<file path="src/rtl/sdram_port_arbiter_if.sv">
// Bus bundle for sdram_port_arbiter: two requester ports plus the SDRAM controller side.
// slave = arbiter view, master = requesters/controller view.
interface sdram_port_arbiter_if #(
  parameter int ADDR_W = 24
);
  logic              p0_req;
  logic              p0_we;
  logic [ADDR_W-1:0] p0_addr;
  logic [15:0]       p0_wdata;
  logic              p0_ack;
  logic [15:0]       p0_rdata;

  logic              p1_req;
  logic              p1_we;
  logic [ADDR_W-1:0] p1_addr;
  logic [15:0]       p1_wdata;
  logic              p1_ack;
  logic [15:0]       p1_rdata;

  logic              ctrl_req;
  logic              ctrl_we;
  logic [ADDR_W-1:0] ctrl_addr;
  logic [15:0]       ctrl_wdata;
  logic              ctrl_ack;
  logic [15:0]       ctrl_rdata;
  logic              ctrl_ref_req;
  logic              ctrl_ref_ack;

  modport slave (
    input  p0_req, p0_we, p0_addr, p0_wdata,
    output p0_ack, p0_rdata,
    input  p1_req, p1_we, p1_addr, p1_wdata,
    output p1_ack, p1_rdata,
    output ctrl_req, ctrl_we, ctrl_addr, ctrl_wdata, ctrl_ref_req,
    input  ctrl_ack, ctrl_rdata, ctrl_ref_ack
  );

  modport master (
    output p0_req, p0_we, p0_addr, p0_wdata,
    input  p0_ack, p0_rdata,
    output p1_req, p1_we, p1_addr, p1_wdata,
    input  p1_ack, p1_rdata,
    input  ctrl_req, ctrl_we, ctrl_addr, ctrl_wdata, ctrl_ref_req,
    output ctrl_ack, ctrl_rdata, ctrl_ref_ack
  );
endinterface

</file>
<file path="src/rtl/sdram_port_arbiter.sv">
// Two-port round-robin arbiter in front of a single-word SDRAM controller, owning auto-refresh.
// Optional watchdog on controller acks enabled by defining SDRAM_ARB_TIMEOUT_EN.
module sdram_port_arbiter #(
  parameter int ADDR_W      = 24,
  parameter int REF_PERIOD  = 390,
  parameter int PEND_MAX    = 7,
  parameter int URGENT_PEND = 4,
  parameter int TIMEOUT     = 1023
) (
  input  logic                 sys_clk,
  input  logic                 sys_rst,
  sdram_port_arbiter_if.slave  bus,
  output logic [1:0]           grant,
  output logic [2:0]           ref_pending,
  output logic                 timeout_err
);

  typedef enum logic [2:0] {IDLE, GNT0, GNT1, REF, DONE} state_t;

  localparam int               TMR_W    = $clog2(REF_PERIOD);
  localparam logic [TMR_W-1:0] TMR_LAST = TMR_W'(REF_PERIOD - 1);
  localparam logic [2:0]       PEND_SAT = 3'(PEND_MAX);
  localparam logic [2:0]       PEND_URG = 3'(URGENT_PEND);
  localparam int               WD_W     = $clog2(TIMEOUT + 1);
  localparam logic [WD_W-1:0]  WD_LAST  = WD_W'(TIMEOUT - 1);

`ifdef SDRAM_ARB_TIMEOUT_EN
  localparam bit WD_EN = 1'b1;
`else
  localparam bit WD_EN = 1'b0;
`endif

  state_t            state;
  logic [TMR_W-1:0]  ref_timer;
  logic [WD_W-1:0]   wdog;
  logic              rr_ptr;
  logic              tick_wrap;
  logic              wd_fire;
  logic              ref_done;
  logic              sel_port;
  logic              sel_we;
  logic [ADDR_W-1:0] sel_addr;
  logic [15:0]       sel_wdata;

  // Tie goes to the port that did not win last time.
  always_comb begin
    sel_port = 1'b0;
    if (bus.p0_req && bus.p1_req) sel_port = ~rr_ptr;
    else if (bus.p1_req)          sel_port = 1'b1;
    sel_we    = sel_port ? bus.p1_we    : bus.p0_we;
    sel_addr  = sel_port ? bus.p1_addr  : bus.p0_addr;
    sel_wdata = sel_port ? bus.p1_wdata : bus.p0_wdata;
  end

  // Watchdog only fires when the awaited ack is absent in that same cycle.
  always_comb begin
    tick_wrap = (ref_timer == TMR_LAST);
    wd_fire   = 1'b0;
    if (WD_EN && wdog == WD_LAST) begin
      if ((state == GNT0 || state == GNT1) && !bus.ctrl_ack) wd_fire = 1'b1;
      if (state == REF && !bus.ctrl_ref_ack)                 wd_fire = 1'b1;
    end
    ref_done = (state == REF) && (bus.ctrl_ref_ack || wd_fire);
  end

  always_ff @(posedge sys_clk) begin
    if (sys_rst) begin
      state            <= IDLE;
      ref_timer        <= '0;
      wdog             <= '0;
      rr_ptr           <= 1'b1;
      ref_pending      <= '0;
      grant            <= '0;
      timeout_err      <= 1'b0;
      bus.ctrl_req     <= 1'b0;
      bus.ctrl_we      <= 1'b0;
      bus.ctrl_addr    <= '0;
      bus.ctrl_wdata   <= '0;
      bus.ctrl_ref_req <= 1'b0;
      bus.p0_ack       <= 1'b0;
      bus.p1_ack       <= 1'b0;
      bus.p0_rdata     <= '0;
      bus.p1_rdata     <= '0;
    end else begin
      ref_timer <= tick_wrap ? '0 : ref_timer + 1'b1;

      // A wrap coinciding with a completed refresh cancels out.
      if (tick_wrap && !ref_done) begin
        if (ref_pending != PEND_SAT) ref_pending <= ref_pending + 1'b1;
      end else if (ref_done && !tick_wrap) begin
        ref_pending <= ref_pending - 1'b1;
      end

      wdog <= (state == IDLE || state == DONE) ? '0 : wdog + 1'b1;

      unique case (state)
        IDLE: begin
          if (ref_pending >= PEND_URG) begin
            state            <= REF;
            bus.ctrl_ref_req <= 1'b1;
          end else if (bus.p0_req || bus.p1_req) begin
            state          <= sel_port ? GNT1 : GNT0;
            grant          <= sel_port ? 2'b10 : 2'b01;
            rr_ptr         <= sel_port;
            bus.ctrl_req   <= 1'b1;
            bus.ctrl_we    <= sel_we;
            bus.ctrl_addr  <= sel_addr;
            bus.ctrl_wdata <= sel_wdata;
          end else if (ref_pending != '0) begin
            state            <= REF;
            bus.ctrl_ref_req <= 1'b1;
          end
        end
        GNT0, GNT1: begin
          if (bus.ctrl_ack || wd_fire) begin
            state        <= DONE;
            bus.ctrl_req <= 1'b0;
            if (state == GNT0) begin
              bus.p0_ack <= 1'b1;
              if (wd_fire)           bus.p0_rdata <= 16'hDEAD;
              else if (!bus.ctrl_we) bus.p0_rdata <= bus.ctrl_rdata;
            end else begin
              bus.p1_ack <= 1'b1;
              if (wd_fire)           bus.p1_rdata <= 16'hDEAD;
              else if (!bus.ctrl_we) bus.p1_rdata <= bus.ctrl_rdata;
            end
            if (wd_fire) timeout_err <= 1'b1;
          end
        end
        REF: begin
          if (ref_done) begin
            state            <= IDLE;
            bus.ctrl_ref_req <= 1'b0;
            if (wd_fire) timeout_err <= 1'b1;
          end
        end
        DONE: begin
          state      <= IDLE;
          grant      <= '0;
          bus.p0_ack <= 1'b0;
          bus.p1_ack <= 1'b0;
        end
        default: state <= IDLE;
      endcase
    end
  end

endmodule

</file>
<file path="src/flat_wrapper.sv">
// flat-port wrapper written by rule: the top's interface ports become plain ports
module sdram_port_arbiter_flat 
#(
  parameter int ADDR_W      = 24,
  parameter int REF_PERIOD  = 390,
  parameter int PEND_MAX    = 7,
  parameter int URGENT_PEND = 4,
  parameter int TIMEOUT     = 1023
)
  (sys_clk, sys_rst, grant, ref_pending, timeout_err, bus_p0_req, bus_p0_we, bus_p0_addr, bus_p0_wdata, bus_p0_ack, bus_p0_rdata, bus_p1_req, bus_p1_we, bus_p1_addr, bus_p1_wdata, bus_p1_ack, bus_p1_rdata, bus_ctrl_req, bus_ctrl_we, bus_ctrl_addr, bus_ctrl_wdata, bus_ctrl_ref_req, bus_ctrl_ack, bus_ctrl_rdata, bus_ctrl_ref_ack);
  sdram_port_arbiter_if #(.ADDR_W(ADDR_W)) bus_i ();
  input  logic sys_clk;
  input  logic sys_rst;
  output logic [1:0] grant;
  output logic [2:0] ref_pending;
  output logic timeout_err;
  input wire logic [$bits(bus_i.p0_req)-1:0] bus_p0_req;
  input wire logic [$bits(bus_i.p0_we)-1:0] bus_p0_we;
  input wire logic [$bits(bus_i.p0_addr)-1:0] bus_p0_addr;
  input wire logic [$bits(bus_i.p0_wdata)-1:0] bus_p0_wdata;
  output wire logic [$bits(bus_i.p0_ack)-1:0] bus_p0_ack;
  output wire logic [$bits(bus_i.p0_rdata)-1:0] bus_p0_rdata;
  input wire logic [$bits(bus_i.p1_req)-1:0] bus_p1_req;
  input wire logic [$bits(bus_i.p1_we)-1:0] bus_p1_we;
  input wire logic [$bits(bus_i.p1_addr)-1:0] bus_p1_addr;
  input wire logic [$bits(bus_i.p1_wdata)-1:0] bus_p1_wdata;
  output wire logic [$bits(bus_i.p1_ack)-1:0] bus_p1_ack;
  output wire logic [$bits(bus_i.p1_rdata)-1:0] bus_p1_rdata;
  output wire logic [$bits(bus_i.ctrl_req)-1:0] bus_ctrl_req;
  output wire logic [$bits(bus_i.ctrl_we)-1:0] bus_ctrl_we;
  output wire logic [$bits(bus_i.ctrl_addr)-1:0] bus_ctrl_addr;
  output wire logic [$bits(bus_i.ctrl_wdata)-1:0] bus_ctrl_wdata;
  output wire logic [$bits(bus_i.ctrl_ref_req)-1:0] bus_ctrl_ref_req;
  input wire logic [$bits(bus_i.ctrl_ack)-1:0] bus_ctrl_ack;
  input wire logic [$bits(bus_i.ctrl_rdata)-1:0] bus_ctrl_rdata;
  input wire logic [$bits(bus_i.ctrl_ref_ack)-1:0] bus_ctrl_ref_ack;
  assign bus_i.p0_req = bus_p0_req;
  assign bus_i.p0_we = bus_p0_we;
  assign bus_i.p0_addr = bus_p0_addr;
  assign bus_i.p0_wdata = bus_p0_wdata;
  assign bus_p0_ack = bus_i.p0_ack;
  assign bus_p0_rdata = bus_i.p0_rdata;
  assign bus_i.p1_req = bus_p1_req;
  assign bus_i.p1_we = bus_p1_we;
  assign bus_i.p1_addr = bus_p1_addr;
  assign bus_i.p1_wdata = bus_p1_wdata;
  assign bus_p1_ack = bus_i.p1_ack;
  assign bus_p1_rdata = bus_i.p1_rdata;
  assign bus_ctrl_req = bus_i.ctrl_req;
  assign bus_ctrl_we = bus_i.ctrl_we;
  assign bus_ctrl_addr = bus_i.ctrl_addr;
  assign bus_ctrl_wdata = bus_i.ctrl_wdata;
  assign bus_ctrl_ref_req = bus_i.ctrl_ref_req;
  assign bus_i.ctrl_ack = bus_ctrl_ack;
  assign bus_i.ctrl_rdata = bus_ctrl_rdata;
  assign bus_i.ctrl_ref_ack = bus_ctrl_ref_ack;
  sdram_port_arbiter #(.ADDR_W(ADDR_W), .REF_PERIOD(REF_PERIOD), .PEND_MAX(PEND_MAX), .URGENT_PEND(URGENT_PEND), .TIMEOUT(TIMEOUT)) u_core (.sys_clk(sys_clk), .sys_rst(sys_rst), .bus(bus_i), .grant(grant), .ref_pending(ref_pending), .timeout_err(timeout_err));
endmodule
</file>
<file path="config.mk">
export PLATFORM = asap7
export DESIGN_NAME = sdram_port_arbiter_flat
export DESIGN_NICKNAME = d
export VERILOG_FILES = /design/src/rtl/sdram_port_arbiter_if.sv /design/src/rtl/sdram_port_arbiter.sv /design/src/flat_wrapper.sv
export SDC_FILE = /design/constraint.sdc
export NUM_CORES = 1
export LEC_CHECK = 0
export BUFFER_PORTS_ARGS = -buffer_cell BUFx2_ASAP7_75t_R
export CAP_MARGIN = 20
export CORE_ASPECT_RATIO = 1.4
export CORE_UTILIZATION = 40
export CORNER = WC
export CTS_CLUSTER_DIAMETER = 30
export DETAILED_ROUTE_END_ITERATION = 12
export GPL_TIMING_DRIVEN = 0
export PLACE_DENSITY = 0.69
export SKIP_CTS_REPAIR_TIMING = 1
export SLEW_MARGIN = 10
export SYNTH_ARGS = -nofsm -noshare
export SYNTH_HDL_FRONTEND = slang
export SYNTH_SLANG_ARGS = --single-unit
</file>
<file path="constraint.sdc">
# times in ps, capacitances in fF
create_clock -name sys_clk -period 790 [get_ports sys_clk]
set_input_delay 79 -clock sys_clk [delete_from_list [all_inputs] [get_ports sys_clk]]
set_output_delay 79 -clock sys_clk [all_outputs]
set_load 2 [all_outputs]
</file>
<file path="asap7_excerpts/config.mk">
# From asap7/config.mk (excerpt)
# The design's config.mk overrides what is set with ?=.
export DONT_USE_CELLS          = *x1p*_ASAP7* *xp*_ASAP7*
export DONT_USE_CELLS          += SDF* ICG*
export IO_PLACER_H             ?= M4
export IO_PLACER_V             ?= M5
export PLACE_DENSITY ?= 0.60
export MIN_ROUTING_LAYER       ?= M2
export MIN_CLK_ROUTING_LAYER   ?= M4
export MAX_ROUTING_LAYER       ?= M7
</file>
<file path="asap7_excerpts/tech.lef">
# From asap7/lef/asap7_tech_1x_201209.lef (excerpt)
LAYER M1
  TYPE ROUTING ;
  DIRECTION VERTICAL ;
  PITCH 0.036 ;
  WIDTH 0.018 ;
END M1
LAYER M2
  TYPE ROUTING ;
  DIRECTION HORIZONTAL ;
  WIDTH 0.018 ;
  PITCH 0.045 0.036 ;
END M2
LAYER M3
  TYPE ROUTING ;
  DIRECTION VERTICAL ;
  PITCH 0.036 ;
  WIDTH 0.018 ;
END M3
LAYER M4
  TYPE ROUTING ;
  DIRECTION HORIZONTAL ;
  PITCH 0.048 ;
  WIDTH 0.024 ;
END M4
LAYER M5
  TYPE ROUTING ;
  DIRECTION VERTICAL ;
  PITCH 0.048 ;
  WIDTH 0.024 ;
END M5
LAYER M6
  TYPE ROUTING ;
  DIRECTION HORIZONTAL ;
  PITCH 0.064 ;
  WIDTH 0.032 ;
END M6
LAYER M7
  TYPE ROUTING ;
  DIRECTION VERTICAL ;
  PITCH 0.064 ;
  WIDTH 0.032 ;
  TYPE ROUTING ;
  DIRECTION VERTICAL ;
END M7
# From asap7/lef/asap7sc7p5t_28_R_1x_220121a.lef (excerpt)
SITE asap7sc7p5t
  CLASS CORE ;
  SIZE 0.054 BY 0.270 ;
END asap7sc7p5t
</file>
<file path="asap7_excerpts/setRC.tcl">
# From asap7/setRC.tcl (excerpt)
# Resistance in kohm and capacitance in fF, per um of wire. Final timing uses extracted values instead.
set_layer_rc -layer M2 -resistance 4.62311E-02 -capacitance 1.84542E-01
set_layer_rc -layer M3 -resistance 3.63251E-02 -capacitance 1.53955E-01
set_layer_rc -layer M4 -resistance 2.03083E-02 -capacitance 1.89434E-01
set_layer_rc -layer M5 -resistance 1.93005E-02 -capacitance 1.71593E-01
set_layer_rc -layer M6 -resistance 1.18619E-02 -capacitance 1.76146E-01
set_layer_rc -layer M7 -resistance 1.25311E-02 -capacitance 1.47030E-01
set_wire_rc -signal -resistance 3.23151E-02 -capacitance 1.73323E-01
set_wire_rc -clock -resistance 5.13971E-02 -capacitance 1.44549E-01
</file>
<file path="asap7_excerpts/cells.lib">
/* An excerpt, not the whole library; the values are those that the flow read. Cells: for some kinds
   of gate, the type with the most total area after synthesis (run 1). It also covers part of the
   worst setup path after synthesis (run 1). Delay tables are given for some arcs of that path, cut
   to the rows and columns near its slews and loads. Of an arc's conditions, only those that set its
   delay on the path are kept. Further tables are examples, with their first few index points only.
   All files have the units and conditions of the first. Other cells, attributes and tables are
   omitted. */
/* asap7/lib/NLDM/asap7sc7p5t_AO_RVT_SS_nldm_211120.lib.gz */
library (asap7sc7p5t_AO_RVT_SS_nldm_211120) {
  delay_model : table_lookup;
  capacitive_load_unit (1,ff);
  leakage_power_unit : "1pW";
  time_unit : "1ps";
  voltage_unit : "1V";
  input_threshold_pct_fall : 50;
  input_threshold_pct_rise : 50;
  nom_temperature : 100;
  nom_voltage : 0.63;
  output_threshold_pct_fall : 50;
  output_threshold_pct_rise : 50;
  slew_lower_threshold_pct_fall : 10;
  slew_lower_threshold_pct_rise : 10;
  slew_upper_threshold_pct_fall : 90;
  slew_upper_threshold_pct_rise : 90;
  operating_conditions (PVT_0P63V_100C) {
    process : 1;
    temperature : 100;
    voltage : 0.63;
  }
  cell (AO32x1_ASAP7_75t_R) {
    area : 0.11664;
    leakage_power () {
      value : 1602.66;
    }
    pin (Y) {
      direction : output;
      function : "(A1 * A2 * A3) + (B1 * B2)";
    }
    pin (A1) {
      direction : input;
      capacitance : 0.466978;
      rise_capacitance : 0.464106;
      fall_capacitance : 0.466978;
    }
    pin (A2) {
      direction : input;
      capacitance : 0.382854;
      rise_capacitance : 0.382854;
      fall_capacitance : 0.380172;
    }
    pin (A3) {
      direction : input;
      capacitance : 0.431154;
      rise_capacitance : 0.431154;
      fall_capacitance : 0.427334;
    }
    pin (B1) {
      direction : input;
      capacitance : 0.415392;
      rise_capacitance : 0.415392;
      fall_capacitance : 0.415157;
    }
    pin (B2) {
      direction : input;
      capacitance : 0.373094;
      rise_capacitance : 0.373094;
      fall_capacitance : 0.368904;
    }
  }
}
/* asap7/lib/NLDM/asap7sc7p5t_INVBUF_RVT_SS_nldm_220122.lib.gz */
library (asap7sc7p5t_INVBUF_RVT_SS_nldm_211120) {
  cell (BUFx2_ASAP7_75t_R) {
    area : 0.0729;
    leakage_power () {
      value : 1885.9;
    }
    pin (Y) {
      direction : output;
      function : "A";
    }
    pin (A) {
      direction : input;
      capacitance : 0.5065;
      rise_capacitance : 0.5065;
      fall_capacitance : 0.506375;
    }
  }
}
/* asap7/lib/NLDM/asap7sc7p5t_OA_RVT_SS_nldm_211120.lib.gz */
library (asap7sc7p5t_OA_RVT_SS_nldm_211120) {
  cell (OA21x2_ASAP7_75t_R) {
    area : 0.10206;
    leakage_power () {
      value : 2495.68;
    }
    pin (Y) {
      direction : output;
      function : "(A1 * B) + (A2 * B)";
    }
    pin (A1) {
      direction : input;
      capacitance : 0.513005;
      rise_capacitance : 0.508331;
      fall_capacitance : 0.513005;
    }
    pin (A2) {
      direction : input;
      capacitance : 0.542924;
      rise_capacitance : 0.542924;
      fall_capacitance : 0.542145;
    }
    pin (B) {
      direction : input;
      capacitance : 0.531608;
      rise_capacitance : 0.531608;
      fall_capacitance : 0.525547;
    }
  }
}
/* asap7/lib/NLDM/asap7sc7p5t_SEQ_RVT_SS_nldm_220123.lib */
library (asap7sc7p5t_SEQ_RVT_SS_nldm_220123) {
  lu_table_template (delay_template_7x7) {
    variable_1 : input_net_transition;
    variable_2 : total_output_net_capacitance;
  }
  power_lut_template (passive_power_template_7x1) {
    variable_1 : input_transition_time;
  }
  cell (DFFHQNx1_ASAP7_75t_R) {
    area : 0.2916;
    leakage_power () {
      value : 3148.24;
    }
    pin (QN) {
      direction : output;
      function : "IQN";
      timing () {
        related_pin : "CLK";
        timing_sense : non_unate;
        timing_type : rising_edge;
        cell_fall (delay_template_7x7) {
          index_1 ("5, 10");
          index_2 ("2.88, 5.76");
          values ( \
            "90.3294, 109.369", \
            "92.1511, 111.196" \
          );
        }
      }
    }
    pin (CLK) {
      direction : input;
      capacitance : 0.446638;
      rise_capacitance : 0.446567;
      fall_capacitance : 0.446638;
      internal_power () {
        when : "(!D * !QN)";
        fall_power (passive_power_template_7x1) {
          index_1 ("5, 10");
          values ( \
            "0.451302, 0.449199" \
          );
        }
      }
    }
    pin (D) {
      direction : input;
      capacitance : 0.524726;
      rise_capacitance : 0.524726;
      fall_capacitance : 0.518657;
    }
    ff (IQN,IQNN) {
      clocked_on : "CLK";
      next_state : "!D";
    }
  }
}
/* asap7/lib/NLDM/asap7sc7p5t_SIMPLE_RVT_SS_nldm_211120.lib.gz */
library (asap7sc7p5t_SIMPLE_RVT_SS_nldm_211120) {
  lu_table_template (delay_template_7x7_x1) {
    variable_1 : input_net_transition;
    variable_2 : total_output_net_capacitance;
  }
  cell (AND2x2_ASAP7_75t_R) {
    area : 0.08748;
    pin (Y) {
      direction : output;
      function : "(A * B)";
      timing () {
        related_pin : "B";
        timing_sense : positive_unate;
        timing_type : combinational;
        cell_rise (delay_template_7x7_x1) {
          index_1 ("5, 10, 20, 40");
          index_2 ("1.44, 2.88, 5.76");
          values ( \
            "27.9971, 33.6814, 43.6938", \
            "29.6422, 35.3243, 45.3045", \
            "32.8624, 38.5289, 48.544", \
            "39.1545, 44.7979, 54.791" \
          );
        }
      }
    }
    pin (A) {
      direction : input;
      capacitance : 0.447496;
      rise_capacitance : 0.447496;
      fall_capacitance : 0.437154;
    }
    pin (B) {
      direction : input;
      capacitance : 0.490388;
      rise_capacitance : 0.489888;
      fall_capacitance : 0.490388;
    }
  }
  cell (OR2x2_ASAP7_75t_R) {
    area : 0.08748;
    pin (Y) {
      direction : output;
      function : "(A) + (B)";
      timing () {
        related_pin : "B";
        timing_sense : positive_unate;
        timing_type : combinational;
        cell_fall (delay_template_7x7_x1) {
          index_1 ("10, 20, 40");
          index_2 ("1.44, 2.88");
          values ( \
            "35.9717, 41.1937", \
            "38.7949, 44.0292", \
            "45.0362, 50.2291" \
          );
        }
      }
    }
    pin (A) {
      direction : input;
      capacitance : 0.473034;
      rise_capacitance : 0.464643;
      fall_capacitance : 0.473034;
    }
    pin (B) {
      direction : input;
      capacitance : 0.486821;
      rise_capacitance : 0.486821;
      fall_capacitance : 0.485815;
    }
  }
  cell (OR4x1_ASAP7_75t_R) {
    area : 0.10206;
    pin (Y) {
      direction : output;
      function : "(A) + (B) + (C) + (D)";
      timing () {
        related_pin : "A";
        timing_sense : positive_unate;
        timing_type : combinational;
        cell_fall (delay_template_7x7_x1) {
          index_1 ("40, 80, 160");
          index_2 ("2.88, 5.76, 11.52");
          values ( \
            "73.6193, 90.342, 119.919", \
            "83.9587, 100.724, 130.36", \
            "98.5347, 115.88, 146.335" \
          );
        }
      }
    }
    pin (A) {
      direction : input;
      capacitance : 0.553988;
      rise_capacitance : 0.553988;
      fall_capacitance : 0.55117;
    }
    pin (B) {
      direction : input;
      capacitance : 0.50988;
      rise_capacitance : 0.503481;
      fall_capacitance : 0.50988;
    }
    pin (C) {
      direction : input;
      capacitance : 0.505853;
      rise_capacitance : 0.497947;
      fall_capacitance : 0.505853;
    }
    pin (D) {
      direction : input;
      capacitance : 0.524946;
      rise_capacitance : 0.515291;
      fall_capacitance : 0.524946;
    }
  }
  cell (XOR2x2_ASAP7_75t_R) {
    area : 0.16038;
    pin (Y) {
      direction : output;
      function : "(A * !B) + (!A * B)";
      timing () {
        related_pin : "B";
        timing_sense : negative_unate;
        timing_type : combinational;
        when : "A";
        cell_rise (delay_template_7x7_x1) {
          index_1 ("5, 10, 20");
          index_2 ("1.44, 2.88");
          values ( \
            "48.0497, 54.0224", \
            "49.7618, 55.7399", \
            "53.2917, 59.2748" \
          );
        }
      }
    }
    pin (A) {
      direction : input;
      capacitance : 0.847255;
      rise_capacitance : 0.783507;
      fall_capacitance : 0.847255;
    }
    pin (B) {
      direction : input;
      capacitance : 0.901156;
      rise_capacitance : 0.901156;
      fall_capacitance : 0.893152;
    }
  }
}
</file>
* After elaboration in Yosys (flattened, before gate mapping) *
Index checks and enable logic that the tools add are counted.

cells by class
  $add $sub $neg = 3
  order comparisons = 1
  eq/ne operators = 16
  muxes and demuxes = 34
  bitwise logic cells = 4
  reductions and logical operators = 26

operators with widths
  kind                                                                    number
  24-bit 2-to-1 mux                                                       1
  3-bit 2-to-1 mux                                                        8
  16-bit 2-to-1 mux                                                       1
  4-bit AND reduction                                                     4
  3-bit AND reduction                                                     5
  1-bit 2-to-1 mux                                                        14
  2-bit != test (second input constant)                                   5
  2-bit nonzero test                                                      5
  9-bit by 1-bit adder with 9-bit output (second input constant)          1
  9-bit equality test (second input constant)                             1
  3-bit != test (second input constant)                                   3
  3-bit one-hot mux with 3 select lines                                   1
  2-bit 2-to-1 mux                                                        4
  1-bit one-hot mux with 2 select lines                                   4
  3-bit by 2-bit equality test with 1-bit output (second input constant)  2
  1-bit logical AND                                                       4
  2-bit by 1-bit != test with 1-bit output (second input constant)        2
  4-bit != test (second input constant)                                   1
  1-bit NOT                                                               4
  2-bit one-hot mux with 2 select lines                                   1
  2-bit OR reduction                                                      2
  3-bit by 1-bit adder with 3-bit output (second input constant)          1
  3-bit by 1-bit equality test with 1-bit output (second input constant)  1
  3-bit equality test (second input constant)                             1
  other kinds (7)                                                         8

storage, ports and cells
  register bits after elaboration = 95
  input bits = 104
  output and inout bits = 83
  word-level logic and storage cells = 98

* Logic depth before layout (Yosys ltp) *
Gate-level depths: netlist (run 1).

  depth in word-level cells = 6
  gate-level depth with buffers = 8
  mapped depth without buffers = 5

* Worst setup path after synthesis (run 1) *
No wires, ideal clock.

  path type = reg2reg
  from = reg u_core.ref_timer[0]
  to = reg u_core.ref_timer[8]
  library setup time = 28.4 ps
  arrival time = 368.8 ps
  data required time = 761.6 ps
  setup slack = 392.8 ps
  stages on the path, launching flop included = 6
  path buffers = 0
  period minus slack after synthesis = 397.2 ps
  path through = DFFHQNx1 OR4x1 OR4x1 OR2x2 XOR2x2 AND2x2

on the way
  cells in the longest elaborated chain, start to end = 2
  elaborated cells between the ends (all ways) = 3
  those cells by class = add/sub (1); eq/ne (1); reduce/logical (1)

ends and longest elaborated chain
  element                                                                         line                      text
  start: declaration                                                              sdram_port_arbiter.sv:34  logic [TMR_W-1:0] ref_timer;
  start signal: assignment                                                        sdram_port_arbiter.sv:85  ref_timer <= tick_wrap ? '0 : ref_timer + 1'b1;
  branches (longest 2 deep; another with 9-bit by 1-bit adder with 9-bit output)  n/a

Several ways; the timed one is not identified.
A chain may end at the register's enable or synchronous reset.

* Worst setup path after layout (run 1) *
  from = reg u_core.ref_pending[2]
  to = reg, netlist name u_core.bus.ctrl_addr[23]

on the way
  cells in the longest elaborated chain, start to end = 3

ends and longest elaborated chain
  element                               line                      text
  start: declaration                    sdram_port_arbiter.sv:14  output logic [2:0] ref_pending,
  start signal: assignment              sdram_port_arbiter.sv:89  if (ref_pending != PEND_SAT) ref_pending <= ref_pending + 1'b1;
  start signal: assignment              sdram_port_arbiter.sv:91  ref_pending <= ref_pending - 1'b1;
  3-bit >= comparator                   sdram_port_arbiter.sv:98  if (ref_pending >= PEND_URG) begin
  1-bit NOT (no source line)            n/a
  3-bit AND reduction (no source line)  n/a

Every way passes these cells.

* Cells and area after synthesis (run 1), for the excerpt's cell types *
cells by type
  cell              number  area (um2)
  DFFHQNx1          95      27.702
  OA21x2            50      5.103
  AO32x1            40      4.666
  BUFx2             62      4.520
  AND2x2            49      4.287
  XOR2x2            3       0.481
  OR4x1             3       0.306
  OR2x2             3       0.262
  other types (26)  245     20.179
  total             550     67.505

* Slew, load and delay along the worst setup path after synthesis (run 1) *
No wires, ideal clock.

launch
  path type = reg2reg
  clock arrival at the launching flip-flop = 0.0 ps

arcs
  cell      pins       edge in and out  input transition (ps)  fanout  output load (fF)  arc delay (ps)  output arrival (ps)
  DFFHQNx1  CLK -> QN  rise -> fall     0.0                    6       3.98              95.8            95.8
  OR4x1     A -> Y     fall -> fall     65.2                   5       2.95              80.5            176.3
  OR4x1     D -> Y     fall -> fall     45.5                   3       1.91              73.3            249.6
  OR2x2     B -> Y     fall -> fall     35.2                   2       1.40              43.4            293.0
  XOR2x2    B -> Y     fall -> rise     18.0                   1       0.49              48.6            341.6
  AND2x2    B -> Y     rise -> rise     13.6                   1       0.52              27.2            368.8

at the end point
  arrival time = 368.8 ps
  data required time = 761.6 ps
  setup slack = 392.8 ps

==> Flow_metrics.wiki, run 1 <==
{| class="wikitable"
! Metric !! Value
|-
| Status || completed
|-
| Antenna viol nets, final || 0
|-
| Net total in the final layout || 848
|-
| Critical Path End Type || register
|-
| Setup total negative slack || 0 ps
|-
| Cells after Synth || between 500 and 600
|-
| Areal power density over the cells || ~5700 nW/um^2
|-
| Largest stage delay on the critical path || around 83 ps
|-
| Crit path cell chain || BUFx3 > AND4x1 > BUFx6f > NAND2x2 > NOR2x2 > BUFx6f > AO32x1 > OA21x2
|-
| Vias after detailed routing || 5380
|-
| Number of sinks driven by the clock tree || 95
|-
| Total half-perimeter wirelength after legalization and detailed placement || between 1000 and 1500 um
|-
| Number of violations reported at the end of detailed-routing iteration 0 || between 70 and 80
|-
| Cell type with the highest occurrence count on the critical path || BUFx6f_ASAP7_75t_R
|-
| Sequential cell area fraction in the yosys report || 0.4104
|-
| Die outline area || between 200 and 250 um^2
|-
| Worst-path cell with the longest stage delay || DFFHQNx1_ASAP7_75t_R
|-
| Share of layout cells above drive strength 1 || 0.5688
|-
| Maximum vdd ir drop || between 2 and 3 mV
|-
| H-tree lvl count || 3
|-
| Clock latency on the worst-skew pair || roughly 96 ps
|-
| M3 wire len || 778 um
|-
| Peak fanout along the critical path || 10
|-
| Setup ws final || 370.6 ps
|-
| Commonest register cell after synthesis || DFFHQNx1_ASAP7_75t_R
|-
| Max Cap Violations || 0
|-
| Minimum clock period after layout || between 400 and 500 ps
|-
| RePlAce Congestion || 0.5522
|-
| Core area || between 150 and 200 um^2
|-
| GRT Residual Overflow || 0
|-
| Power Total || ~500 uW
|-
| Rel. slew slack || 0.7017
|-
| Count of pins on the block boundary || approximately 190
|-
| Pin count of the biggest net entering global routing || 17
|-
| Port Buffer Count || between 150 and 200
|-
| Average size of a mapped cell || ~0.12 um^2
|-
| Path type of the worst min-delay path || in2reg
|-
| Final worst path period share || 0.5309
|-
| # setup viols final || 0
|-
| Worst-margin pin slew || about 95 ps
|-
| Worst slack after detailed placement || roughly 370 ps
|-
| Row count || 56
|-
| Root buffer selected by CTS || BUFx4_ASAP7_75t_R
|-
| Number of antenna repair diodes || 0
|-
| Residual DRC || 0
|-
| Element type at the critical path start || register
|-
| Wire length of the first global-routing pass || 2553 um
|-
| Synthesis-stage register bit count || 95
|-
| M4 WL post-DR || ~160 um
|-
| Routed length on M2 || 578 um
|-
| Number of buffers inserted during clock tree synthesis || 9
|-
| Post-synthesis instance area || between 60 and 70 um^2
|-
| Required time of the worst setup path || approximately 870 ps
|-
| Initial Util || 0.4093
|-
| Crit path buffers/inverters || 3
|-
| Critical setup path kind || reg2reg
|-
| Maximum clock frequency || 2384 MHz
|-
| Leakage power summed over all cells || about 1.2 uW
|-
| Routed length per instance || between 1.5 and 2 um
|-
| Horizontal extent of the die || roughly 13 um
|-
| Top Layer Used || M5
|-
| Layout overhead on the synthesized area || 28.08%
|-
| Syn nets || roughly 650
|-
| Vias in the first global route || 5447
|-
| Number of unique standard cell types used by synthesis || 34
|-
| Final-report max-slew violation count || 0
|-
| Overall global routing resource usage || 0.08607
|-
| Family with the most delay on the worst path || simple AND/OR/NAND/NOR gates
|-
| Worst clock skew || 6.943 ps
|-
| DIE HEIGHT || roughly 17 um
|-
| DRT Pass-1 Iters || 3
|-
| Number of hold violations in the final report || 0
|-
| Total wire length after detailed routing || around 1600 um
|-
| Clock transition time at the flip-flop clock pins of the worst setup and hold paths || ~45 ps
|-
| Async SR Flop Fraction || 0
|-
| Number of vias per cell after detailed routing || approximately 6.2
|-
| RSZ-0062 raised after global routing || no
|-
| Data arrival, critical path || about 500 ps
|-
| TritonCTS clock tree || built
|-
| Count of yosys warnings during synthesis || 1
|-
| Max Buffers Root-to-Sink || 2
|}
[cells in the mapped netlist (2+ instances only)]
master                 n  area, um^2
XOR2x2_ASAP7_75t_R     3      0.4811
BUFx4f_ASAP7_75t_R     2      0.2333
BUFx6f_ASAP7_75t_R     7       1.021
NAND2x1_ASAP7_75t_R   43       3.762
AO221x1_ASAP7_75t_R    3      0.4374
OR4x1_ASAP7_75t_R      3      0.3062
AO32x1_ASAP7_75t_R    40       4.666
OR4x2_ASAP7_75t_R      2      0.2333
AND2x2_ASAP7_75t_R    49       4.287
AND5x1_ASAP7_75t_R     2      0.2333
OA211x2_ASAP7_75t_R   35       4.082
AND3x1_ASAP7_75t_R    13       1.137
OR3x1_ASAP7_75t_R      5      0.4374
OA21x2_ASAP7_75t_R    50       5.103
AO21x1_ASAP7_75t_R     4      0.3499
OR2x2_ASAP7_75t_R      3      0.2624
BUFx3_ASAP7_75t_R      5      0.4374
AOI21x1_ASAP7_75t_R    4      0.4666
AND4x2_ASAP7_75t_R     3      0.3499
AND4x1_ASAP7_75t_R     3      0.3062
BUFx2_ASAP7_75t_R     62       4.520
INVx1_ASAP7_75t_R     92       4.024
NOR2x1_ASAP7_75t_R     9      0.7873
AOI221x1_ASAP7_75t_R   2      0.4082
DFFHQNx1_ASAP7_75t_R  95       27.70
OAI21x1_ASAP7_75t_R    3      0.3499
[worst reg2reg max path, stage delays in order, from the launching register on]
cell and delay [ps]:
DFFHQNx1_ASAP7_75t_R 83, BUFx3_ASAP7_75t_R 42, AND4x1_ASAP7_75t_R 53, BUFx6f_ASAP7_75t_R 37, NAND2x2_ASAP7_75t_R 29, NOR2x2_ASAP7_75t_R 40, BUFx6f_ASAP7_75t_R 41, AO32x1_ASAP7_75t_R 42
OA21x2_ASAP7_75t_R 33
[power by group]
| part | total [uW] | leakage, uW | switching [uW] | internal (uW) |
|---|---|---|---|---|
| clock network | 75.7 | 0.0387 | 39.6 | 36.1 |
| registers | 179 | 0.254 | 12.7 | 166 |
| logic | 235 | 0.913 | 114 | 120 |
[metal layers]
| metal | up-vias | track usage |
|---|---|---|
| M3 | 334 | 0.1778 |
| M2 | 2758 | 0.1782 |
| M5 | 0 | 0.03545 |
| M4 | 97 | 0.02795 |
| M7 | - | 0 |
| M1 | 2191 | - |
| M6 | 0 | 0 |
[final timing paths]
kind	start	endpoint	slack, ps	cells after the start
min	sys_rst	u_core.state[2]$_SDFFE_PP0P_	29	2
min reg2reg	u_core.ref_timer[6]$_SDFF_PP0_	u_core.ref_timer[6]$_SDFF_PP0_	103	2
max	u_core.ref_pending[2]$_SDFFE_PP0P_	u_core.bus.ctrl_addr[23]$_SDFFE_PP0P_	371	8
max reg2reg	u_core.ref_pending[2]$_SDFFE_PP0P_	u_core.bus.ctrl_addr[23]$_SDFFE_PP0P_	371	8
[layout make-up]
class                           instances  area, um^2
Tie cell                                1     0.04374
Fill cell                             883       78.47
Inverter                               93       4.112
Timing Repair Buffer                  183       13.34
Buffer                                 76       6.211
Sequential cell                        95       27.70
Tap cell                              112       3.266
Clock buffer                           13       1.793
Clock inverter                          3      0.5540
Multi-Input combinational cell        285       29.44
[registers in the layout, summed over array words and instances (netlist names)]
register                 flops
u_core.bus.p1_rdata         16
u_core.rr_ptr                1
u_core.state                 3
u_core.bus.p0_rdata         16
u_core.bus.ctrl_addr        24
u_core.bus.p1_ack            1
u_core.bus.ctrl_we           1
u_core.grant                 2
u_core.bus.ctrl_req          1
u_core.bus.p0_ack            1
u_core.ref_timer             9
u_core.bus.ctrl_wdata       16
u_core.bus.ctrl_ref_req      1
u_core.ref_pending           3
[cells in the final DEF (no fill, tap or decap), types with 3 or more instances in the layout]
master / count
BUFx2_ASAP7_75t_R: 245
BUFx3_ASAP7_75t_R: 5
AND4x2_ASAP7_75t_R: 3
OA211x2_ASAP7_75t_R: 35
NAND2x1_ASAP7_75t_R: 43
AND4x1_ASAP7_75t_R: 3
BUFx4_ASAP7_75t_R: 9
AND3x1_ASAP7_75t_R: 13
OA21x2_ASAP7_75t_R: 50
AO21x1_ASAP7_75t_R: 4
AOI21x1_ASAP7_75t_R: 4
DFFHQNx1_ASAP7_75t_R: 95
XOR2x2_ASAP7_75t_R: 3
OR4x1_ASAP7_75t_R: 3
BUFx4f_ASAP7_75t_R: 4
AO221x1_ASAP7_75t_R: 3
INVx1_ASAP7_75t_R: 92
BUFx6f_ASAP7_75t_R: 7
AO32x1_ASAP7_75t_R: 40
OR3x1_ASAP7_75t_R: 5
NOR2x1_ASAP7_75t_R: 9
OAI21x1_ASAP7_75t_R: 3
OR2x2_ASAP7_75t_R: 3
AND2x2_ASAP7_75t_R: 49
[cell families (layout without fill, tap and decap cells)]
kind of cell,count (synthesis),in the layout,share of synthesized area
buf+inv,169,368,0.1529
xor+xnor,3,3,0.007127
simple gates,138,138,0.1860
compound gates,144,144,0.2430
flops,95,95,0.4104
other cells,1,1,0.0006479
[through the flow]
| step | instances | hold slack (ps) | utilization | instance area, um^2 |
|---|---|---|---|---|
| 2_1_floorplan | 550 | 98.71 | - | 67.51 |
| 3_3_place_gp | 845 | 102.9 | 0.5100 | 84.11 |
| 3_5_place_dp | 845 | 102.3 | 0.5100 | 84.11 |
| 4_1_cts | 861 | 26.43 | 0.5242 | 86.46 |
| 5_1_grt | 861 | 24.08 | 0.5242 | 86.46 |
| 6_report | 861 | 28.97 | 0.5242 | 86.46 |
No activity file was read; power rests on OpenSTA's default activity.
==> run 2: changes to the inputs <==
- clock period: 790 -> 410 ps (I/O delays scaled with it)
==> Flow_metrics.wiki, run 2 (same netlist as run 1, synthesis figures left out) <==
{| class="wikitable"
! Metric !! Value
|-
| Routed length per instance || 1.837 um (-1.5%)
|-
| M4 WL post-DR || 146 um (-7.0%)
|-
| Horizontal extent of the die || 12.98 um (unchanged)
|-
| Final-report max-slew violation count || 0 (unchanged)
|-
| Max Cap Violations || 0 (unchanged)
|-
| Element type at the critical path start || register
|-
| Final instance area || 91.91 um^2 (+6.3%)
|-
| Number of hold violations in the final report || 0 (unchanged)
|-
| Crit path cell chain || BUFx6f > AND4x1 > BUFx6f > NAND2x2 > NOR2x2 > BUFx6f > AO32x1 > OA21x2
|-
| Total wire length after detailed routing || 1701 um (+6.0%)
|-
| Final worst path period share || 1.007 (+0.4764)
|-
| # setup viols final || 7 (+7)
|-
| Pin count of the biggest net entering global routing || 17 (unchanged)
|-
| Residual DRC || 0 (unchanged)
|-
| Overall global routing resource usage || 0.08607 (unchanged)
|-
| Rel. slew slack || 0.7164 (+0.01462)
|-
| M3 wire len || 850 um (+9.3%)
|-
| Root buffer selected by CTS || BUFx4_ASAP7_75t_R
|-
| Antenna viol nets, final || 0 (unchanged)
|-
| Count of pins on the block boundary || 187 (unchanged)
|-
| Clock latency on the worst-skew pair || 96 ps (about the same)
|-
| Status || finished, violations left
|-
| DRT Pass-1 Iters || 3 (unchanged)
|-
| Number of buffers inserted during clock tree synthesis || 9 (unchanged)
|-
| Leakage power summed over all cells || 1.291 uW (+7.1%)
|-
| Top Layer Used || M5
|-
| GRT Residual Overflow || 0 (unchanged)
|-
| Share of layout cells above drive strength 1 || 0.6044 (+0.03566)
|-
| Commonest cells after routing, fill and taps aside || 301 x BUFx2_ASAP7_75t_R, 95 x DFFHQNx1_ASAP7_75t_R, 92 x INVx1_ASAP7_75t_R, 50 x OA21x2_ASAP7_75t_R, 49 x AND2x2_ASAP7_75t_R
|-
| RePlAce Congestion || 0.5522 (unchanged)
|-
| Maximum vdd ir drop || 5.950 mV (+120%)
|-
| Number of antenna repair diodes || 0 (unchanged)
|-
| Core area || 164.9 um^2 (unchanged)
|-
| Number of vias per cell after detailed routing || 6.158 (-1.5%)
|-
| Most frequent standard cell in the layout excluding fill and tap cells || BUFx2_ASAP7_75t_R
|-
| Die outline area || 225.5 um^2 (unchanged)
|-
| Path type of the worst min-delay path || in2reg
|-
| Worst-margin pin slew || 90.77 ps (-4.678 ps)
|-
| Cell count after placement || 845 (unchanged)
|-
| Maximum clock frequency || 2421 MHz (+1.6%)
|-
| Register ranked first by flip-flop count || u_core.bus.ctrl_addr
|-
| Layout overhead on the synthesized area || 36.16%
|-
| Areal power density over the cells || 10740 nW/um^2 (+90%)
|-
| Data arrival, critical path || 489 ps (-7 ps)
|-
| Number of violations reported at the end of detailed-routing iteration 0 || 62 (-18%)
|-
| Max Buffers Root-to-Sink || 2 (unchanged)
|-
| Largest stage delay on the critical path || 89 ps (+6 ps)
|-
| Row count || 56 (unchanged)
|-
| Critical Path End Type || register
|-
| RSZ-0062 raised after global routing || yes
|-
| DIE HEIGHT || 17.37 um (unchanged)
|-
| Total half-perimeter wirelength after legalization and detailed placement || 1294 um (unchanged)
|-
| Critical setup path kind || reg2reg
|-
| Final instance count without filler cells || 926 (+7.5%)
|-
| Port Buffer Count || 183 (unchanged)
|-
| Vias after detailed routing || 5702 (+6.0%)
|-
| Number of sinks driven by the clock tree || 95 (unchanged)
|-
| Net total in the final layout || 913 (+7.7%)
|-
| Vias in the first global route || 5447 (unchanged)
|-
| Clock transition time at the flip-flop clock pins of the worst setup and hold paths || 45 ps (about the same)
|-
| Minimum clock period after layout || 413.0 ps (-6.409 ps)
|-
| Violations in the final reports || setup timing
|-
| Setup ws final || -2.994 ps (-373.6 ps)
|-
| Cell type with the highest occurrence count on the critical path || BUFx6f_ASAP7_75t_R
|-
| Final core utilization || 0.5573 (+0.03306)
|-
| Wire length of the first global-routing pass || 2553 um (unchanged)
|-
| H-tree lvl count || 3 (unchanged)
|-
| Initial Util || 0.4093 (unchanged)
|-
| Worst clock skew || 7.283 ps (+0.3396 ps)
|-
| Number of fill cells in the layout || 874 (-1.0%)
|-
| Routed length on M2 || 618 um (+6.9%)
|-
| Worst-path cell with the longest stage delay || DFFHQNx1_ASAP7_75t_R
|-
| TritonCTS clock tree || built
|-
| Peak fanout along the critical path || 6 (-4)
|-
| Required time of the worst setup path || 486 ps (-380 ps)
|-
| Post-detailed-placement cell area || 84.11 um^2 (unchanged)
|-
| Max reg flops || 24 (unchanged)
|}
[run 2: cell count changes in the layout (fill, tap and decap cells not counted), sizes merged]
cell,before,now
BUF,272,336
NOR2,10,11
[run 2: where the power goes]
group / total (uW) / switching (uW) / internal, uW
sequential: 344 / 24.6 / 320
combinational: 496 / 233 / 262
clock: 146 / 76.5 / 69.5
[run 2: path summary, 6_finish.rpt]
path / from / endpoint / slack (ps) / cells after the start
setup / recovery: u_core.state[2]$_SDFFE_PP0P_ / u_core.bus.ctrl_addr[23]$_SDFFE_PP0P_ / -3 / 8
hold / removal: bus_p0_wdata[14] / u_core.bus.ctrl_wdata[14]$_SDFFE_PP0P_ / 5 / 3
setup reg to reg: u_core.state[2]$_SDFFE_PP0P_ / u_core.bus.ctrl_addr[23]$_SDFFE_PP0P_ / -3 / 8
hold reg to reg: u_core.ref_timer[3]$_SDFF_PP0_ / u_core.ref_timer[3]$_SDFF_PP0_ / 105 / 2
[run 2: per-layer routing]
layer,GRT usage,vias up
M1,-,2322
M2,0.1782,2960
M3,0.1778,319
M4,0.02795,101
M5,0.03545,0
M6,0,0
M7,0,-
[run 2: through the flow]
| step | setup TNS, ps | power, uW | worst slack, ps | hold WS [ps] |
|---|---|---|---|---|
| 6_report | -8.708 | 987.0 | -2.994 | 5.030 |
| 4_1_cts | -297.2 | 949.0 | -11.50 | -11.57 |
| 3_5_place_dp | -90.63 | 809.1 | -5.927 | 99.99 |
| 5_1_grt | -392.7 | 1023 | -15.92 | 0.1290 |
| 2_1_floorplan | 0 | 696.3 | 12.77 | 72.44 |
| 3_3_place_gp | -17.17 | 804.2 | -2.786 | 95.33 |
[run 2: critical path, delay by kind of cell, from the launching register on]
family                 cells  cell delay (ps)
buffers and inverters      3              106
and+or+nand+nor            3              124
AOI/OAI and AO/OA          2               71
DFF                        1               89
[run 2: cell type report]
type                            count  area, um^2  area share
Buffer                             76       6.357     0.06916
Clock buffer                       13       1.793     0.01951
Clock inverter                      3      0.5540    0.006028
Inverter                           93       4.112     0.04473
Multi-Input combinational cell    286       29.76      0.3238
Sequential cell                    95       27.70      0.3014
Tap cell                          112       3.266     0.03553
Tie cell                            1     0.04374   0.0004759
Timing Repair Buffer              247       18.33      0.1994
==> run 3: changes to the inputs <==
- CORE_ASPECT_RATIO: 1.4 -> 0.5
- clock period: 410 -> 510 ps (I/O delays scaled with it)
==> Flow_metrics.wiki, run 3 (same netlist as run 1, synthesis figures left out) <==
{| class="wikitable"
! Metric !! Value
|-
| Capture endpoint of the worst hold path || u_core.rr_ptr$_SDFFE_PP1P_
|-
| Clock network power share || 0.152 (+0.004)
|-
| Minimum clock period after layout || 423.1 ps (+10.14 ps)
|-
| Wire length of the first global-routing pass || 2399 um (-6.0%)
|-
| Number of hold violations in the final report || 0 (unchanged)
|-
| Number of sinks driven by the clock tree || 95 (unchanged)
|-
| Sequential group share of total power || 0.367 (+0.018)
|-
| Final worst path period share || 0.8297 (-0.1776)
|-
| DIE HEIGHT || 11.19 um (-36%)
|-
| Total half-perimeter wirelength after legalization and detailed placement || 1188 um (-8.2%)
|-
| Max reg flops || 24 (unchanged)
|-
| Layout overhead on the synthesized area || 26.70%
|-
| Max Buffers Root-to-Sink || 2 (unchanged)
|-
| Routed length per instance || 1.873 um (+1.9%)
|-
| Final-report max-slew violation count || 0 (unchanged)
|-
| Horizontal extent of the die || 20.37 um (+57%)
|-
| Overall global routing resource usage || 0.08181 (-0.004258)
|-
| Worst-margin pin slew || 98.28 ps (+7.512 ps)
|-
| # setup viols final || 0 (-7)
|-
| Critical Path End Type || register
|-
| Number of cells traversed by the worst hold path || 3 (unchanged)
|-
| Pin count of the biggest net entering global routing || 19 (+2)
|-
| Combinational fraction of design power || 0.481 (-0.022)
|-
| Number of buffers inserted during clock tree synthesis || 9 (unchanged)
|-
| Worst-path cell with the longest stage delay || DFFHQNx1_ASAP7_75t_R
|-
| GRT Residual Overflow || 0 (unchanged)
|-
| Vias in the first global route || 5297 (-2.8%)
|-
| Worst R2R Path Depth || 5 (-3)
|-
| Residual DRC || 0 (unchanged)
|-
| Antenna viol nets, final || 0 (unchanged)
|-
| Largest stage delay on the critical path || 118 ps (+29 ps)
|-
| R2R Path End || u_core.ref_timer[8]$_SDFF_PP0_
|-
| Number of antenna repair diodes || 0 (unchanged)
|-
| Maximum vdd ir drop || 2.949 mV (-50%)
|-
| Row count || 33 (-41%)
|-
| RSZ-0062 raised after global routing || no
|-
| Clock transition time at the flip-flop clock pins of the worst setup and hold paths || 45 ps (about the same)
|-
| Required time of the worst setup path || 588 ps (+101 ps)
|-
| Switching share of total power || 0.3471 (+0.007986)
|-
| Share of layout cells above drive strength 1 || 0.5693 (-0.03509)
|-
| Count of pins on the block boundary || 187 (unchanged)
|-
| Leakage power summed over all cells || 1.204 uW (-6.7%)
|-
| R2R Path Start || u_core.ref_timer[0]$_SDFF_PP0_
|-
| Data arrival, critical path || 501 ps (+11 ps)
|-
| Total wire length after detailed routing || 1528 um (-10%)
|-
| Setup total negative slack || 0 ps (+8.708 ps)
|-
| Path type of the worst min-delay path || in2reg
|-
| Register-to-register setup slack || 87 ps (+90 ps)
|-
| Commonest cells after routing, fill and taps aside || 246 x BUFx2_ASAP7_75t_R, 95 x DFFHQNx1_ASAP7_75t_R, 92 x INVx1_ASAP7_75t_R, 50 x OA21x2_ASAP7_75t_R, 49 x AND2x2_ASAP7_75t_R
|-
| Core area || 163.1 um^2 (-1.1%)
|-
| Internal Dissipation || 491.0 uW (-25%)
|-
| Net switching power || 261.6 uW (-22%)
|-
| Vias after detailed routing || 5369 (-5.8%)
|-
| H-tree lvl count || 3 (unchanged)
|-
| Cell type with the highest occurrence count on the critical path || OR4x1_ASAP7_75t_R
|-
| Status || completed
|-
| Worst clock skew || 7.180 ps (-0.1032 ps)
|-
| Root buffer selected by CTS || BUFx4_ASAP7_75t_R
|-
| Element type at the critical path start || register
|-
| Crit path cell chain || OR4x1 > OR4x1 > OR2x2 > XOR2x2 > AND2x2
|-
| Die outline area || 227.9 um^2 (+1.1%)
|-
| Critical setup path kind || reg2reg
|-
| Initial Util || 0.4139 (+0.004575)
|-
| Rel. slew slack || 0.6929 (-0.02347)
|-
| Most frequent standard cell in the layout excluding fill and tap cells || BUFx2_ASAP7_75t_R
|-
| Number of violations reported at the end of detailed-routing iteration 0 || 87 (+40%)
|-
| Final core utilization || 0.5244 (-0.03292)
|-
| Number of vias per cell after detailed routing || 6.580 (+6.9%)
|-
| Areal power density over the cells || 8813 nW/um^2 (-18%)
|-
| Clock latency on the worst-skew pair || 97 ps (about the same)
|-
| Register ranked first by flip-flop count || u_core.bus.ctrl_addr
|-
| TritonCTS clock tree || built
|-
| Maximum clock frequency || 2363 MHz (-2.4%)
|-
| Hold Path Origin || bus_p0_req
|-
| Net total in the final layout || 849 (-7.0%)
|-
| RePlAce Congestion || 0.5570 (+0.87%)
|-
| Port Buffer Count || 183 (unchanged)
|-
| DRT Pass-1 Iters || 4 (+1)
|-
| Peak fanout along the critical path || 6 (unchanged)
|-
| Max Cap Violations || 0 (unchanged)
|}
## run 3: cell type report
class	instances	area, um^2
multi-input combinational	285	29.44
clock inverter	6	1.327
tie	1	0.04374
fill	924	77.58
buffer	76	6.211
sequential	95	27.70
tap	66	1.925
timing repair buffer	184	13.41
clock buffer	10	1.356
inverter	93	4.112
## run 3: how the worst max path moves through the flow
stage | startpoint | endpoint | slack, ps
floorplan | u_core.ref_timer[0]$_SDFF_PP0_ | u_core.ref_timer[8]$_SDFF_PP0_ | 113
global placement | u_core.state[1]$_SDFFE_PP0P_ | u_core.bus.ctrl_we$_SDFFE_PP0P_ | 96
detailed placement | u_core.state[0]$_SDFFE_PP0P_ | u_core.bus.ctrl_we$_SDFFE_PP0P_ | 94
CTS | u_core.state[1]$_SDFFE_PP0P_ | u_core.bus.ctrl_addr[15]$_SDFFE_PP0P_ | 88
global route | u_core.state[1]$_SDFFE_PP0P_ | u_core.bus.ctrl_addr[0]$_SDFFE_PP0P_ | 73
finish | u_core.ref_timer[0]$_SDFF_PP0_ | u_core.ref_timer[8]$_SDFF_PP0_ | 87
## run 3: routing by layer
layer	GRT usage	wire length (um)
M2	0.1792	614
M3	0.1541	661
M4	0.02806	126
M5	0.04056	126
M6	0	0
M7	0	0
## run 3: power by group through the flow
| stage | Sequential, uW | Clock (uW) | Combinational, uW |
|---|---|---|---|
| after global routing | 279 | 122 | 383 |
| after detailed placement | 285 | 0 | 365 |
| final | 276 | 115 | 363 |
| after floorplan | 283 | 0 | 277 |
| after global placement | 285 | 0 | 363 |
| after CTS | 277 | 117 | 366 |
## run 3: worst max-delay path: cells and delay by family, from the launching register on
kind,cells,cell delay (ps)
flip-flops,1,118
AND/OR/NAND/NOR,4,236
XOR/XNOR,1,50
## run 3: metrics by stage
step	cell area [um^2]	hold slack, ps	cells	setup WS (ps)	total power, uW
2_1_floorplan	67.51	82.44	550	112.8	560.0
3_3_place_gp	82.77	103.0	799	95.81	648.4
3_5_place_dp	82.77	102.9	799	94.14	649.9
4_1_cts	85.45	-6.369	815	87.59	760.1
5_1_grt	85.53	1.295	816	72.56	784.1
6_report	85.53	6.748	816	86.87	753.8
